## src/rtl/cnn_pkg.sv

```systemverilog
// Shared types and defaults for the activation-pass controller.
package cnn_pkg;
   localparam int DATA_WIDTH = 16;
   localparam int ARR_INPUTS = 16;

   typedef enum logic [1:0] {
      IDLE  = 2'd0,
      RUN   = 2'd1,
      DRAIN = 2'd2,
      DONE  = 2'd3
   } relu_state_t;
endpackage

```

## src/rtl/relu_stage_ctrl_relu_arr.sv

```systemverilog
// reluArr: element-wise ReLU across one buffer row; en=1 passes the row unchanged.
module reluArr #(
   parameter int DATA_WIDTH = 16,
   parameter int ARR_INPUTS = 16
) (
   input  logic                             en,
   input  logic [DATA_WIDTH*ARR_INPUTS-1:0] in_data,
   output logic [DATA_WIDTH*ARR_INPUTS-1:0] out_data
);

   // Zero every non-positive element unless bypassed.
   always_comb begin
      out_data = in_data;
      if (!en) begin
         for (int i = 0; i < ARR_INPUTS; i++) begin
            if ($signed(in_data[i*DATA_WIDTH +: DATA_WIDTH]) <= 0)
               out_data[i*DATA_WIDTH +: DATA_WIDTH] = '0;
         end
      end
   end

endmodule

```

## src/rtl/relu_stage_ctrl.sv

```systemverilog
// relu_stage_ctrl: one layer's activation pass, accumulator buffer -> reluArr -> activation buffer.
// Optional ReLU6-style clipping is built when RELU_CLIP_EN is defined.
//
//  state | meaning
//  IDLE  | waiting for start, config not yet latched
//  RUN   | issuing reads, throttled by 2-entry output FIFO occupancy
//  DRAIN | all reads issued, emptying FIFO to the activation buffer
//  DONE  | one-cycle done pulse, back to IDLE
module relu_stage_ctrl
   import cnn_pkg::*;
#(
   parameter int DATA_WIDTH = cnn_pkg::DATA_WIDTH,
   parameter int ARR_INPUTS = cnn_pkg::ARR_INPUTS,
   parameter int ADDR_WIDTH = 10
) (
   input  logic                             clk,
   input  logic                             reset,
   input  logic                             start,
   input  logic [ADDR_WIDTH:0]              cfg_rows,
   input  logic [ADDR_WIDTH-1:0]            cfg_src_base,
   input  logic [ADDR_WIDTH-1:0]            cfg_dst_base,
   input  logic                             cfg_bypass,
`ifdef RELU_CLIP_EN
   input  logic [DATA_WIDTH-1:0]            clip_max,
`endif
   output logic                             busy,
   output logic                             done,
   output logic                             rd_en,
   output logic [ADDR_WIDTH-1:0]            rd_addr,
   input  logic [DATA_WIDTH*ARR_INPUTS-1:0] rd_data,
   output logic                             wr_valid,
   input  logic                             wr_ready,
   output logic [ADDR_WIDTH-1:0]            wr_addr,
   output logic [DATA_WIDTH*ARR_INPUTS-1:0] wr_data
);

   localparam int RW = DATA_WIDTH*ARR_INPUTS;

   relu_state_t           state;
   logic [ADDR_WIDTH:0]   rd_left;
   logic [ADDR_WIDTH:0]   wr_left;
   logic [ADDR_WIDTH-1:0] rd_ptr;
   logic [ADDR_WIDTH-1:0] wr_ptr;
   logic                  byp;
   logic                  inflight;
   logic [1:0]            fcnt;
   logic [RW-1:0]         fd0, fd1;
   logic [ADDR_WIDTH-1:0] fa0, fa1;
   logic [RW-1:0]         relu_out;
   logic [RW-1:0]         push_data;
   logic [2:0]            occ;
   logic                  pop;
   logic                  accept;

   assign accept   = (state == IDLE) && start;
   assign pop      = (fcnt != 2'd0) && wr_ready;
   // A slot freed by this cycle's pop is reusable, which keeps 1 row/cycle.
   assign occ      = {1'b0, fcnt} - {2'b0, pop} + {2'b0, inflight};
   assign rd_en    = (state == RUN) && (rd_left != '0) && (occ < 3'd2);
   assign rd_addr  = rd_ptr;
   assign wr_valid = (fcnt != 2'd0);
   assign wr_addr  = fa0;
   assign wr_data  = fd0;
   assign busy     = (state != IDLE);
   assign done     = (state == DONE);

   reluArr #(.DATA_WIDTH(DATA_WIDTH), .ARR_INPUTS(ARR_INPUTS)) u_relu (
      .en       (byp),
      .in_data  (rd_data),
      .out_data (relu_out)
   );

`ifdef RELU_CLIP_EN
   logic [DATA_WIDTH-1:0] clip_q;

   // Clip positive elements to clip_q; a non-positive clip_q disables clipping.
   always_comb begin
      push_data = relu_out;
      if (!byp && ($signed(clip_q) > 0)) begin
         for (int i = 0; i < ARR_INPUTS; i++) begin
            if ($signed(relu_out[i*DATA_WIDTH +: DATA_WIDTH]) > $signed(clip_q))
               push_data[i*DATA_WIDTH +: DATA_WIDTH] = clip_q;
         end
      end
   end

   // Clip threshold is part of the per-pass config.
   always_ff @(posedge clk) begin
      if (reset)       clip_q <= '0;
      else if (accept) clip_q <= clip_max;
   end
`else
   assign push_data = relu_out;
`endif

   // Pass sequencing: config latch, read issue and write-completion tracking.
   always_ff @(posedge clk) begin
      if (reset) begin
         state   <= IDLE;
         rd_left <= '0;
         wr_left <= '0;
         rd_ptr  <= '0;
         byp     <= 1'b0;
      end else begin
         if (pop) wr_left <= wr_left - 1'b1;
         case (state)
            IDLE: begin
               if (start) begin
                  byp     <= cfg_bypass;
                  rd_ptr  <= cfg_src_base;
                  rd_left <= cfg_rows;
                  wr_left <= cfg_rows;
                  state   <= (cfg_rows == '0) ? DONE : RUN;
               end
            end
            RUN: begin
               if (rd_en) begin
                  rd_ptr  <= rd_ptr + 1'b1;
                  rd_left <= rd_left - 1'b1;
                  if (rd_left == 1) state <= DRAIN;
               end
            end
            DRAIN: begin
               if (pop && (wr_left == 1)) state <= DONE;
            end
            default: state <= IDLE;
         endcase
      end
   end

   // Two-entry output FIFO; entry 0 is the head presented to the sink.
   always_ff @(posedge clk) begin
      if (reset) begin
         inflight <= 1'b0;
         fcnt     <= 2'd0;
         fd0      <= '0;
         fd1      <= '0;
         fa0      <= '0;
         fa1      <= '0;
         wr_ptr   <= '0;
      end else begin
         inflight <= rd_en;
         if (accept)        wr_ptr <= cfg_dst_base;
         else if (inflight) wr_ptr <= wr_ptr + 1'b1;
         case ({inflight, pop})
            2'b10: begin
               if (fcnt == 2'd0) begin
                  fd0 <= push_data;
                  fa0 <= wr_ptr;
               end else begin
                  fd1 <= push_data;
                  fa1 <= wr_ptr;
               end
               fcnt <= fcnt + 2'd1;
            end
            2'b01: begin
               fd0  <= fd1;
               fa0  <= fa1;
               fcnt <= fcnt - 2'd1;
            end
            2'b11: begin
               if (fcnt == 2'd1) begin
                  fd0 <= push_data;
                  fa0 <= wr_ptr;
               end else begin
                  fd0 <= fd1;
                  fa0 <= fa1;
                  fd1 <= push_data;
                  fa1 <= wr_ptr;
               end
            end
            default: ;
         endcase
      end
   end

endmodule

```

## config.mk

```make
export PLATFORM = ihp-sg13g2
export DESIGN_NAME = relu_stage_ctrl
export DESIGN_NICKNAME = d
export VERILOG_FILES = /design/src/rtl/cnn_pkg.sv /design/src/rtl/relu_stage_ctrl_relu_arr.sv /design/src/rtl/relu_stage_ctrl.sv
export SDC_FILE = /design/constraint.sdc
export NUM_CORES = 1
export LEC_CHECK = 0
export ABC_AREA = 0
export BUFFER_PORTS_ARGS = -buffer_cell sg13g2_buf_2
export CAP_MARGIN = 25
export CORE_MARGIN = 35
export CORE_UTILIZATION = 45
export CTS_CLUSTER_SIZE = 5
export DETAILED_ROUTE_END_ITERATION = 8
export PLACE_DENSITY = 0.68
export SLEW_MARGIN = 20
export SYNTH_ARGS = -nofsm -noshare
export SYNTH_HDL_FRONTEND = slang
export SYNTH_SLANG_ARGS = --single-unit
```

## constraint.sdc

```tcl
create_clock -name clk -period 1.8 [get_ports clk]
set_clock_uncertainty 0.05 [all_clocks]
set_input_delay 0.36 -clock clk [delete_from_list [all_inputs] [get_ports clk]]
set_output_delay 0.36 -clock clk [all_outputs]
set_load 0.05 [all_outputs]
```

==> flow_summary_export.csv <==
group,metric,value,unit
setup_path,worstPathMaxFanout,6,
route,metal4_length,5.90,mm
run_status,status,"complete, but fails checks",
place,port_buffers,571,
layout,area.growth.synth_to_final,36.1,%
synth,yosysWarnings,1,
clock_network,cts_tree,"done",
timing,setup_viol,0,
synth,ys_seq_area_frac,0.540,
synth,yosysTopAreaCell,"dfrbpq_1",
timing,slew_viol_final,0,
global_routing,grt_overflow,0,
synth,syn_avg_cell_area,16.2,sq um
route,final_antenna_net_count,0,
place,place_hpwl,123,mm
place,place_ws,-0.0468,ns
layout,nets,5070,
hold_path,holdCritPathClass,"in -> reg",
route,route.layer.metal2.wl,77.9,mm
floorplan,core_area,0.115,sq mm
global_routing,grt_start_max_net_pins,17,
route,wl_per_cell,32.2,um
synth,ys_types,36,
floorplan,dieWidth,412,um
clock_network,root_buffer,"buf_16",
synth,synth_area_leaders,"dfrbpq_1 54%, a21oi_1 13%, nand3_1 8.9%, o21ai_1 5.2%, nand2_1 4.4%",
floorplan,io_pins,572,
layout,final_cells,4788,
synth,syn_area,0.0526,sq mm
floorplan,num_tap_cells,0,
setup_path,worstPathArrival,1.30,ns
floorplan,die-area,0.170,sq mm
route,avgViaCountPerCell,6.00,
synth,syn_inst,3245,
clock_network,clkLatencyLatePin,0.40,ns
route,vias,28700,
clock_network,cts.sinks,580,
timing,hold_violations,0,
timing,drv_fanout,1,
job,max_cap_violations,0,
place,placed_cells,4592,
run_status,violations,"max-fanout violations",
global_routing,grt_use_total,0.114,
power_and_ir_drop,ir_drop,16.1,mV
timing,rsz0062_at_grt,"yes",
timing,period_needed,1.71,ns
route,routed_wl,154,mm
timing,min_period_over_period,0.951,
route,drt_pre_antenna_iters,5,
global_routing,grt_pass1_vias,29500,
clock_network,cts_hold_buf,0,
route,drt_iter0_markers,1791,
synth,yosysTopAreaCellShare,0.540,
layout,drive_gt1_frac,0.185,
layout,n_antenna_cell,0,
power_and_ir_drop,powerDensity,655,mW/mm^2
clock_network,cts_buffer_depth,4,
setup_path,worstSetupStartpointType,"flop",
setup_path,required,1.39,ns
setup_path,crit_path_end_kind,"output port",
floorplan,rows,89,
global_routing,grt_pass1_wl,225,mm
synth,synth_seq_cells,580,
floorplan,chipHeight,412,um
route,drc,0,
clock_network,clk_pin_slew,0.02,ns
floorplan,initial_utilization,0.458,
place,gp_congestion,0.600,
route,wl_metal3,70.3,mm
global_routing,antenna_found_initial,0,
timing,setup_ws,0.0883,ns
clock_network,cts-htree-levels,5,
timing,slew_headroom,0.807,
setup_path,crit_type,"reg -> out",
power_and_ir_drop,power.leakage,3180,nW
timing,max_freq,0.584,GHz
timing,worst_pin_slew,0.484,ns
clock_network,numCtsBuffers,165,
## layout make-up
type | count | area, sq um
multi-input combinational | 2271 | 20700
clock buffer | 177 | 8030
timing repair buffer | 1162 | 10200
sequential | 580 | 28400
tie | 580 | 4210
inverter | 18 | 129
fill | 5974 | 43400
## cells in the final DEF, fill, tap and decap left out, types with 21 or more instances in the layout
| master | count |
|---|---|
| buf_8 | 21 |
| nor4_1 | 56 |
| nand3_1 | 518 |
| buf_16 | 178 |
| dfrbpq_1 | 576 |
| buf_4 | 26 |
| buf_2 | 644 |
| nor3_1 | 60 |
| o21ai_1 | 299 |
| nand2_1 | 316 |
| a221oi_1 | 35 |
| a21oi_1 | 782 |
| nor2_1 | 63 |
| tiehi | 580 |
| buf_1 | 470 |
## timing repair
action,CTS,global route
setup buffers,13,8
resized for setup,2,12
pin swaps,2,4
setup endpoints to repair,1,29
## power by group
part           internal, mW  switching [mW]
Clock                  14.3            5.33
Sequential             19.3           0.551
Combinational          2.18            5.31
## Yosys cell counts (all sizes together)
cell	count
a21o	6
a21oi	783
a221oi	35
a22oi	6
and2	14
and3	20
and4	19
buf	375
dfrbpq	580
inv	18
nand2	317
nand2b	7
nand3	518
nand3b	4
nand4	14
nor2	63
nor2b	11
nor3	63
nor4	58
o21ai	299
or2	7
or3	6
or4	2
tiehi	1
xnor2	12
xor2	7
## worst max-delay path, stage by stage (launching register included)
cell	delay [ns]
dfrbpq_1	0.20
nor4_2	0.18
nand3_1	0.13
buf_1	0.11
nand4_1	0.04
buf_4	0.13
inv_16	0.04
buf_16	0.08
## cell families after synthesis
family,after synthesis,synth area share
AOI/OAI and AO/OA,1129,0.199
and+or+nand+nor,1123,0.188
DFF,580,0.540
buffers and inverters,393,0.0678
xor gates and xnor gates,19,0.00524
other,1,0.000138
## flip-flops by register name, summed over array words and instances, names as in the netlist
name      cells
wr_ptr       10
wr_data     256
rd_addr      10
rd_left      11
inflight      1
wr_left      11
fa1          10
byp           1
wr_addr      10
fd1         256
state         2
fcnt          2
## path summary, 6_finish.rpt
check                                 from                   endpoint  slack, ns  cells after the start
hold reg to reg       fd1[52]$_SDFFE_PP0P_       fd1[52]$_SDFFE_PP0P_       0.24                      2
setup reg to reg  rd_left[10]$_SDFFE_PP0P_    rd_left[5]$_SDFFE_PP0P_       0.09                     15
setup / recovery  rd_left[10]$_SDFFE_PP0P_                      rd_en       0.09                      7
hold / removal                rd_data[163]  wr_data[163]$_SDFFE_PP0P_       0.10                      3
## metrics by stage
stage | TNS [ns] | power, mW | hold slack (ns) | cell area [sq um] | utilization
finish | 0 | 46.9 | 0.103 | 71600 | 0.623
global route | -0.0441 | 48.2 | 0.0215 | 71600 | 0.623
floorplan | 0 | 24.4 | 0.228 | 56800 | -
detailed placement | -0.167 | 27.3 | 0.239 | 63400 | 0.551
global placement | -0.0877 | 27.3 | 0.233 | 63300 | 0.551
CTS | 0 | 46.9 | 0.0215 | 71500 | 0.622
## layer usage
layer / part of all wire / GRT usage / vias to the layer above
Metal1: - / - / 14600
Metal2: 0.50 / 0.270 / 13200
Metal3: 0.46 / 0.191 / 861
Metal4: 0.038 / 0.00238 / 29
Metal5: 0.0020 / 0.000278 / -
No activity file was read; power rests on OpenSTA's default activity.
